**src/rtl/ascii_upper_arbiter.sv**
```systemverilog
// Two-requester, packet-level arbiter sharing one ASCII-to-uppercase converter with a registered output.
// Define CASE_STATS_EN to add the saturating conv_count / byte_count statistics.
module ascii_upper_arbiter #(
  parameter int CNT_W = 16
) (
  input  logic             clk,
  input  logic             rst,
  input  logic             a_valid,
  input  logic [7:0]       a_data,
  input  logic             a_last,
  output logic             a_ready,
  input  logic             b_valid,
  input  logic [7:0]       b_data,
  input  logic             b_last,
  output logic             b_ready,
  output logic             out_valid,
  output logic [7:0]       out_data,
  output logic             out_last,
  output logic             out_src,
  input  logic             out_ready,
  output logic             busy
`ifdef CASE_STATS_EN
  ,
  output logic [CNT_W-1:0] conv_count,
  output logic [CNT_W-1:0] byte_count
`endif
);
  typedef enum logic [1:0] {IDLE = 2'd0, SERVE_A = 2'd1, SERVE_B = 2'd2} state_t;

  state_t     state_q, state_d;
  logic       ptr_q, ptr_d;  // requester that wins a tie in IDLE: 0 = A, 1 = B
  logic       out_valid_q, out_valid_d;
  logic [7:0] out_data_q, out_data_d;
  logic       out_last_q, out_last_d;
  logic       out_src_q, out_src_d;
  logic       out_free, acc_a, acc_b, acc, sel_last;
  logic [7:0] conv_in, conv_out;

  always_ff @(posedge clk) begin
    if (rst) begin
      state_q     <= IDLE;
      ptr_q       <= 1'b0;
      out_valid_q <= 1'b0;
      out_data_q  <= 8'h00;
      out_last_q  <= 1'b0;
      out_src_q   <= 1'b0;
    end else begin
      state_q     <= state_d;
      ptr_q       <= ptr_d;
      out_valid_q <= out_valid_d;
      out_data_q  <= out_data_d;
      out_last_q  <= out_last_d;
      out_src_q   <= out_src_d;
    end
  end

  always_comb begin
    state_d = state_q;
    ptr_d   = ptr_q;
    case (state_q)
      IDLE: begin
        if (a_valid && (!b_valid || !ptr_q)) state_d = SERVE_A;
        else if (b_valid)                    state_d = SERVE_B;
      end
      SERVE_A: begin
        if (acc_a && a_last) begin
          state_d = IDLE;
          ptr_d   = 1'b1;
        end
      end
      SERVE_B: begin
        if (acc_b && b_last) begin
          state_d = IDLE;
          ptr_d   = 1'b0;
        end
      end
      default: state_d = IDLE;
    endcase
  end

  // Readies depend only on state and the output slot, never on the requester's own valid.
  always_comb begin
    out_free = !out_valid_q || out_ready;
    a_ready  = (state_q == SERVE_A) && out_free;
    b_ready  = (state_q == SERVE_B) && out_free;
    busy     = (state_q != IDLE) || out_valid_q;
  end

  always_comb begin
    acc_a    = a_valid && a_ready;
    acc_b    = b_valid && b_ready;
    acc      = acc_a || acc_b;
    conv_in  = 8'h00;
    sel_last = 1'b0;
    case (state_q)
      SERVE_A: begin conv_in = a_data; sel_last = a_last; end
      SERVE_B: begin conv_in = b_data; sel_last = b_last; end
      default: ;
    endcase
    conv_out = (conv_in >= 8'h61 && conv_in <= 8'h7A) ? conv_in - 8'h20 : conv_in;

    out_valid_d = out_valid_q;
    out_data_d  = out_data_q;
    out_last_d  = out_last_q;
    out_src_d   = out_src_q;
    if (acc) begin
      out_valid_d = 1'b1;
      out_data_d  = conv_out;
      out_last_d  = sel_last;
      out_src_d   = acc_b;
    end else if (out_ready) begin
      out_valid_d = 1'b0;
    end
  end

  assign out_valid = out_valid_q;
  assign out_data  = out_data_q;
  assign out_last  = out_last_q;
  assign out_src   = out_src_q;

`ifdef CASE_STATS_EN
  logic             chg_q, chg_d;
  logic             hs;
  logic [CNT_W-1:0] conv_cnt_q, conv_cnt_d, byte_cnt_q, byte_cnt_d;
  localparam logic [CNT_W-1:0] ONE = {{(CNT_W-1){1'b0}}, 1'b1};

  always_ff @(posedge clk) begin
    if (rst) begin
      chg_q      <= 1'b0;
      conv_cnt_q <= '0;
      byte_cnt_q <= '0;
    end else begin
      chg_q      <= chg_d;
      conv_cnt_q <= conv_cnt_d;
      byte_cnt_q <= byte_cnt_d;
    end
  end

  // chg_q travels with out_data so the count reflects the byte actually handed off.
  always_comb begin
    hs         = out_valid_q && out_ready;
    chg_d      = acc ? (conv_out != conv_in) : chg_q;
    byte_cnt_d = byte_cnt_q;
    conv_cnt_d = conv_cnt_q;
    if (hs && byte_cnt_q != '1)          byte_cnt_d = byte_cnt_q + ONE;
    if (hs && chg_q && conv_cnt_q != '1) conv_cnt_d = conv_cnt_q + ONE;
  end

  assign conv_count = conv_cnt_q;
  assign byte_count = byte_cnt_q;
`endif
endmodule
```
**config.mk**
```make
export PLATFORM = ihp-sg13g2
export DESIGN_NAME = ascii_upper_arbiter
export DESIGN_NICKNAME = d
export VERILOG_FILES = /design/src/rtl/ascii_upper_arbiter.sv
export SDC_FILE = /design/constraint.sdc
export NUM_CORES = 1
export LEC_CHECK = 0
export ABC_CLOCK_PERIOD_IN_PS = 900
export BUFFER_PORTS_ARGS = -buffer_cell sg13g2_buf_4
export CORE_AREA = 20 20 83 86
export DETAILED_ROUTE_END_ITERATION = 7
export DIE_AREA = 0 0 103 106
export HOLD_SLACK_MARGIN = 0.02
export PLACE_DENSITY = 0.81
export SLEW_MARGIN = 20
export SYNTH_ARGS = -nofsm -noshare
export SYNTH_HDL_FRONTEND = slang
export SYNTH_SLANG_ARGS = --single-unit
```
**constraint.sdc**
```tcl
create_clock -name clk -period 0.9 [get_ports clk]
set_clock_uncertainty 0.05 [all_clocks]
set_input_delay 0.09 -clock clk [delete_from_list [all_inputs] [get_ports clk]]
set_output_delay 0.09 -clock clk [all_outputs]
set_load 0.05 [all_outputs]
```
==> metrics.txt, run 1 <==
top cell type's share of synthesized area 44.6%; CP endpoint kind flop; RSZ-0062 raised after global routing true; routed wl Metal4 227 um; Tapcells 0; worst skew pair latency 0.18 ns; post-layout util 68.8%; most frequent cells in the layout buf_4 (34), buf_1 (28), tiehi (14), buf_2 (12), dfrbpq_1 (11); I/O pins 37; die width 103 um; Sequential Area 691 um^2; slowest cell on the critical path dfrbpq_2; pins over their fanout limit 0; Hold Crit Class input pin to flop; RD Place Congestion 0.524; status finished, violations left; vias in the first global route 1068; Netlist cell types 28; Routed Antenna Nets 0; Min-Delay Startpoint a_last; Reg2Reg Setup Slack -0.18 ns; Rel. slew slack 93.0%; Clock Path Buffers 2; Root Driver buf_2; post-route setup slack -0.179 ns; leading cell type in the layout, fill and taps excluded buf_4; via count 1067; Syn. warnings 1; WL per Instance 24.1 um; Placed Cells 170; share of layout cells above drive strength 1 38.6%; post-synth top area cell dfrbpq_1; arrival time at the worst endpoint 1.10 ns; CP Launch Type flop; Period Utilization, post-route 120%; VDD IR-drop max 5670 uV; Row Count 16; Final nets 213; die area 10900 um^2; Area contributors post-synth dfrbpq_1 (45%), a22oi_1 (4.9%), nand2_1 (4.2%), a21oi_1 (4.1%), nor3_1 (4.1%); Setup Viol. Count Final 14; Slowest Stage Delay on Critical Path 0.23 ns; largest net degree at the start of global routing 9; fillcell total 171; synthesis-to-layout area growth 68.8%; routed wl Metal3 1.68 mm; ANT cells 0; core area 3770 um^2; crit path max fanout 6; Fin Setup TNS -1.75 ns; first-pass GRT wire length 7.14 mm; max-cap violations 0; reg-to-reg critical path startpoint state_q[0]; H-tree depth 1; CTS sink count 14; failing checks negative setup slack; vias per cell 5.65; pwr dens 615 nW/um^2; clk slew on worst S/H paths 0.09 ns; Least-Margin Pin Slew 0.177 ns; static leakage 97.7 nW; # port buffers 36; total wire length 4.55 mm; Vert. Die Dim 106 um; GRT Util Overall 5.98%; GR Overflow Total 0; Max Fclk 0.926 GHz; Post-synth top flop dfrbpq_1; hpwl dp 3.40 mm; CTS tree done; post-synthesis sequential area ratio 44.6%; hold path depth 3; mapped cell area 1540 um^2; Worst R2R End out_data[5]; Inserted Clock Buffers 3; Finished Layout Cells 189; Worst Reg-to-Reg Cells 7; iteration-0 DRC count of the detailed router 94; Worst Setup Path Type flop to flop; max-slew violations 0; initial core utilization 40.8%; initial antenna violation count 0; Worst Hold Endpoint ptr_q; final hold vios 0; min cycle time layout 1.08 ns; drt first pass iters 4; cells along the critical path nor2b_2, buf_2, buf_1, a22oi_1, and4_1, o21ai_1, nand3_1; area occupied by multi-input gates 820 um^2; Setup WS pre-CTS -0.176 ns; Yosys reg bits 14; required time of the critical path 0.92 ns; syn avg cell area 15.2 um^2; DRC viols 0; cells after synthesis 101; Routed Metal2 length 2.64 mm
## report_power, final
| part | internal (W) | switching (W) |
|---|---|---|
| Sequential | 0.000885 | 0.0000211 |
| Clock | 0.0000798 | 0.000135 |
| Combinational | 0.000238 | 0.000239 |
| Total | 0.00120 | 0.000395 |
## worst max-delay path: cells and delay by family, from the launching register on
kind / cells / cell delay, ns
and+or+nand+nor: 3 / 0.36
DFF: 1 / 0.23
buffers and inverters: 2 / 0.19
AOI/OAI and AO/OA: 2 / 0.14
## Yosys cell counts (3+ instances only)
library cell / instances
nor3_1: 7
nand2b_1: 3
a21oi_1: 7
and2_1: 5
nor2_1: 8
nand3b_1: 3
a221oi_1: 3
nand2_1: 9
inv_1: 4
nand3_1: 6
dfrbpq_1: 14
a22oi_1: 7
o21ai_1: 3
## layer usage
layer / GRT usage (%) / up-vias / share of wire, %
Metal4: 0 / 0 / 5.0
Metal2: 17.5 / 476 / 58
Metal1: - / 536 / -
Metal3: 7.93 / 55 / 37
Metal5: 0 / - / 0
## per-stage QoR
stage | total power [W] | hold slack (ns) | area [um^2]
detailed placement | 0.00131 | 0.209 | 2300
global route | 0.00167 | 0.0399 | 2600
global placement | 0.00131 | 0.208 | 2300
floorplan | 0.00114 | 0.0987 | 1640
CTS | 0.00157 | 0.0502 | 2530
finish | 0.00160 | 0.0515 | 2600
## state kept, by name (all words and copies together), names as in the netlist
name,count
out_data,8
out_last,1
out_src,1
out_valid,1
ptr_q,1
state_q,2
## worst max-delay path by stage
| stage | to | slack, ns | startpoint | cells after the start |
|---|---|---|---|---|
| after floorplan | ptr_q | -0.12 | state_q[0] | 5 |
| after global placement | out_src | -0.07 | state_q[1] | 5 |
| after detailed placement | out_data[5] | -0.18 | state_q[0] | 6 |
| after CTS | out_data[5] | -0.10 | state_q[0] | 7 |
| after global routing | out_data[5] | -0.26 | state_q[0] | 6 |
| final | out_data[5] | -0.18 | state_q[0] | 7 |
## repair_timing
item                                    4_1_cts  5_1_grt
pin swaps                                    15        7
endpoints found under the setup margin       15       16
hold buffers                                  1        0
setup buffers                                12        3
gates resized for setup                      22        6
hold endpoints to repair                      5        0
cloned                                        0        0
## cell type report
type                            count  share of cell area (%)
Timing Repair Buffer               76                    35.7
Sequential cell                    14                    26.6
Inverter                            4                   0.839
Clock buffer                        4                    1.33
Tie cell                           14                    3.91
Multi-Input combinational cell     77                    31.6
## logic make-up after synthesis
| logic type | Yosys count | share of synthesized area [%] |
|---|---|---|
| buf+inv | 9 | 5.78 |
| flops | 14 | 44.6 |
| simple gates | 55 | 33.7 |
| other cells | 1 | 0.472 |
| compound gates | 22 | 15.4 |
Note: power is estimated with default switching activity, not from simulation.
==> inputs of run 2 (changes only) <==
--- a/config.mk
+++ b/config.mk
@@ -11,7 +11,7 @@
 export DETAILED_ROUTE_END_ITERATION = 7
 export DIE_AREA = 0 0 103 106
 export HOLD_SLACK_MARGIN = 0.02
-export PLACE_DENSITY = 0.81
+export PLACE_DENSITY = 0.69
 export SLEW_MARGIN = 20
 export SYNTH_ARGS = -nofsm -noshare
 export SYNTH_HDL_FRONTEND = slang
==> metrics.txt, run 2 (synthesis results as in run 1) <==
status finished, violations left; failing checks negative setup slack; Rel. slew slack 92.3%; reg-to-reg critical path startpoint state_q[0]; I/O pins 37; ANT cells 0; iteration-0 DRC count of the detailed router 44; Min-Delay Startpoint a_last; Slowest Stage Delay on Critical Path 0.23 ns; post-route setup slack -0.112 ns; Worst Setup Path Type flop to primary output; synthesis-to-layout area growth 68.3%; H-tree depth 1; arrival time at the worst endpoint 0.87 ns; Final nets 210; vias per cell 5.35; core area 3770 um^2; die area 10900 um^2; hpwl dp 3.29 mm; static leakage 96.9 nW; GR Overflow Total 0; largest net degree at the start of global routing 9; initial core utilization 40.8%; cells along the critical path nor2b_2, buf_2, and2_2, buf_8; max-cap violations 0; CP endpoint kind primary output; die width 103 um; max reg flops 8; most frequent cells in the layout buf_4 (35), buf_1 (23), tiehi (14), buf_2 (13), dfrbpq_1 (11); total wire length 4.14 mm; Tapcells 0; final hold vios 0; # port buffers 36; pwr dens 610 nW/um^2; max-slew violations 0; Routed Antenna Nets 0; top cell family by delay on the critical path simple AND/OR/NAND/NOR gates; clk slew on worst S/H paths 0.08 ns; Vert. Die Dim 106 um; Period Utilization, post-route 112%; leading cell type in the layout, fill and taps excluded buf_4; first-pass GRT wire length 6.54 mm; Root Driver buf_2; Clock Path Buffers 2; Worst Hold Endpoint ptr_q; Least-Margin Pin Slew 0.192 ns; required time of the critical path 0.76 ns; Worst Reg-to-Reg Cells 6; VDD IR-drop max 7390 uV; Hold Crit Class input pin to flop; CTS tree done; pins over their fanout limit 0; Fin Setup TNS -1.01 ns; min cycle time layout 1.01 ns; Max Fclk 0.989 GHz; Inserted Clock Buffers 3; crit path from state_q[1]; WHS 0.0566 ns; slowest cell on the critical path dfrbpq_2; worst skew pair latency 0.18 ns; Worst R2R End out_data[5]; WL per Instance 22.2 um; GRT Util Overall 5.44%; RSZ-0062 raised after global routing true; CP bufs+invs 2; crit path max fanout 6; post-layout util 68.6%; CP Launch Type flop; drt first pass iters 4; RD Place Congestion 0.511; via count 995; DRC viols 0; vias in the first global route 1034; share of layout cells above drive strength 1 42.5%; CTS sink count 14; Reg2Reg Setup Slack -0.10 ns; initial antenna violation count 0; hold path depth 3; Row Count 16; Setup Viol. Count Final 15
## run 2: worst max-delay path by stage
stage | end | slack [ns] | cells after the start
2_1_floorplan | ptr_q | -0.12 | 5
3_3_place_gp | out_data[5] | -0.1 | 5
3_5_place_dp | out_data[5] | -0.16 | 5
4_1_cts | b_ready | -0.1 | 4
5_1_grt | out_data[5] | -0.20 | 7
6_report | b_ready | -0.11 | 4
## run 2: power by group
| group | switching [W] | total [W] | internal [W] |
|---|---|---|---|
| logic | 0.000232 | 0.000461 | 0.000229 |
| clock network | 0.000136 | 0.000216 | 0.0000798 |
| registers | 0.0000200 | 0.000904 | 0.000884 |
## run 2: area by class of cell
class                   instances  area, um^2
inverters                       4        21.8
flip-flops and latches         14         691
repair buffers                 73         893
tie cells                      14         102
multi-input cells              77         847
fillers                       181        1180
clock buffers                   4        34.5
## run 2: timing repair
action,4_1_cts,5_1_grt
hold endpoints to repair,4,0
resized for setup,23,10
setup buffers,13,0
gates cloned,0,0
hold buffers,1,0
pin swaps,18,7
setup endpoints to repair,15,17
## run 2: worst min-delay path, stage by stage
cell and delay [ns]:
buf_4 0.06, nand3_1 0.04, a221oi_1 0.06
## run 2: through the flow
stage	instance area (um^2)	power, W	setup slack (ns)	std cells
6_report	2590	0.00158	-0.112	186
5_1_grt	2590	0.00165	-0.195	186
4_1_cts	2540	0.00157	-0.0961	186
3_5_place_dp	2280	0.00131	-0.160	168
3_3_place_gp	2280	0.00130	-0.0998	168
2_1_floorplan	1640	0.00114	-0.124	114
## run 2: per-layer routing
layer	wire, um	global-route usage, %	vias to the layer above
Metal1	-	-	530
Metal2	2400	15.5	450
Metal3	1650	7.47	15
Metal4	86	0	0
Metal5	0	0	-
==> inputs of run 3 (changes only) <==
--- a/config.mk
+++ b/config.mk
@@ -5,13 +5,14 @@
 export SDC_FILE = /design/constraint.sdc
 export NUM_CORES = 1
 export LEC_CHECK = 0
-export ABC_CLOCK_PERIOD_IN_PS = 900
+export ABC_CLOCK_PERIOD_IN_PS = 1200
 export BUFFER_PORTS_ARGS = -buffer_cell sg13g2_buf_4
 export CORE_AREA = 20 20 83 86
 export DETAILED_ROUTE_END_ITERATION = 7
 export DIE_AREA = 0 0 103 106
 export HOLD_SLACK_MARGIN = 0.02
-export PLACE_DENSITY = 0.69
+export PLACE_DENSITY = 0.66
+export SKIP_CTS_REPAIR_TIMING = 1
 export SLEW_MARGIN = 20
 export SYNTH_ARGS = -nofsm -noshare
 export SYNTH_HDL_FRONTEND = slang
==> constraint.sdc (replaced) <==
create_clock -name clk -period 1.2 [get_ports clk]
set_clock_uncertainty 0.05 [all_clocks]
set_input_delay 0.12 -clock clk [delete_from_list [all_inputs] [get_ports clk]]
set_output_delay 0.12 -clock clk [all_outputs]
set_load 0.05 [all_outputs]
==> metrics.txt, run 3 (synthesis results as in run 1) <==
via count 910; Routed Metal2 length 2.22 mm; CTS sink count 14; most frequent cells in the layout buf_4 (35), buf_1 (16), tiehi (14), dfrbpq_1 (12), nand2_1 (9); CTS tree done; worst skew pair latency 0.19 ns; max-cap violations 0; max-slew violations 0; Least-Margin Pin Slew 0.157 ns; VDD IR-drop max 6530 uV; Hold Crit Class input pin to flop; Rel. slew slack 93.7%; Tapcells 0; drt first pass iters 4; slowest cell on the critical path dfrbpq_2; hpwl dp 3.21 mm; # port buffers 36; I/O pins 37; final hold vios 0; Routed Antenna Nets 0; Slowest Stage Delay on Critical Path 0.23 ns; required time of the critical path 1.03 ns; status finished clean; arrival time at the worst endpoint 0.93 ns; routed wl Metal4 139 um; initial core utilization 40.8%; Inserted Clock Buffers 3; CP Launch Type flop; top sig layer Metal4; Max Fclk 0.908 GHz; clk slew on worst S/H paths 0.09 ns; pwr dens 494 nW/um^2; crit path max fanout 6; iteration-0 DRC count of the detailed router 60; static leakage 105 nW; RSZ-0062 raised after global routing false; core area 3770 um^2; share of layout cells above drive strength 1 28.5%; DRC viols 0; ANT cells 0; largest net degree at the start of global routing 9; routed wl Metal3 1.53 mm; Setup WS pre-CTS 0.110 ns; top cell family by delay on the critical path simple AND/OR/NAND/NOR gates; Period Utilization, post-route 91.8%; Reg2Reg Setup Slack 0.14 ns; initial antenna violation count 0; vias per cell 5.52; min cycle time layout 1.10 ns; die width 103 um; max reg flops 8; RD Place Congestion 0.510; CP bufs+invs 2; Row Count 16; Final nets 190; pins over their fanout limit 0; vias in the first global route 907; WL per Instance 23.6 um; Fin Setup TNS 0 ns; cells along the critical path nor2b_2, buf_1, and2_2, buf_8; die area 10900 um^2; leading cell type in the layout, fill and taps excluded buf_4; H-tree depth 1; Root Driver buf_2; GR Overflow Total 0; first-pass GRT wire length 5.92 mm; total wire length 3.89 mm; Clock Path Buffers 2; Setup Viol. Count Final 0; Worst Setup Path Type flop to primary output; post-route setup slack 0.0989 ns; synthesis-to-layout area growth 46.6%; Vert. Die Dim 106 um; GRT Util Overall 5.02%; CP endpoint kind primary output
run 3: cell count changes in the layout (fill, tap and decap cells not counted), sizes merged:
cell         delta
dlygate4sd3     -1
buf            -20
run 3: final cells by class:
cell class              instances  area, um^2
fillers                       229        1520
multi-input cells              77         758
flip-flops and latches         14         689
repair buffers                 53         657
tie cells                      14         102
clock buffers                   3        27.2
inverters                       4        21.8
run 3: path summary, 6_finish.rpt:
check | start | to | cells past startpoint
worst max register to register | state_q[0] | ptr_q | 5
worst min register to register | out_data[4] | out_data[4] | 2
worst max-delay path | state_q[0] | a_ready | 4
worst min-delay path | rst | out_data[4] | 2
run 3: per-layer routing:
metal,vias to the layer above,global-route usage [%]
Metal1,487,-
Metal2,387,13.9
Metal3,36,7.14
Metal4,0,0.0460
Metal5,-,0
run 3: power breakdown:
| part | switching [W] | internal [W] |
|---|---|---|
| Combinational | 0.000154 | 0.000129 |
| Sequential | 0.0000133 | 0.000663 |
| Clock | 0.000103 | 0.0000508 |
run 3: per-stage QoR:
step	total power, W	instance area [um^2]	util, %	hold WS, ns	cells
after floorplan	0.000850	1630	-	0.129	114
after global placement	0.000958	2160	57.1	0.240	154
after detailed placement	0.000959	2160	57.1	0.242	154
after CTS	0.00110	2180	57.8	0.0308	157
after global routing	0.00116	2260	59.8	0.0316	165
final	0.00111	2260	59.8	0.0290	165
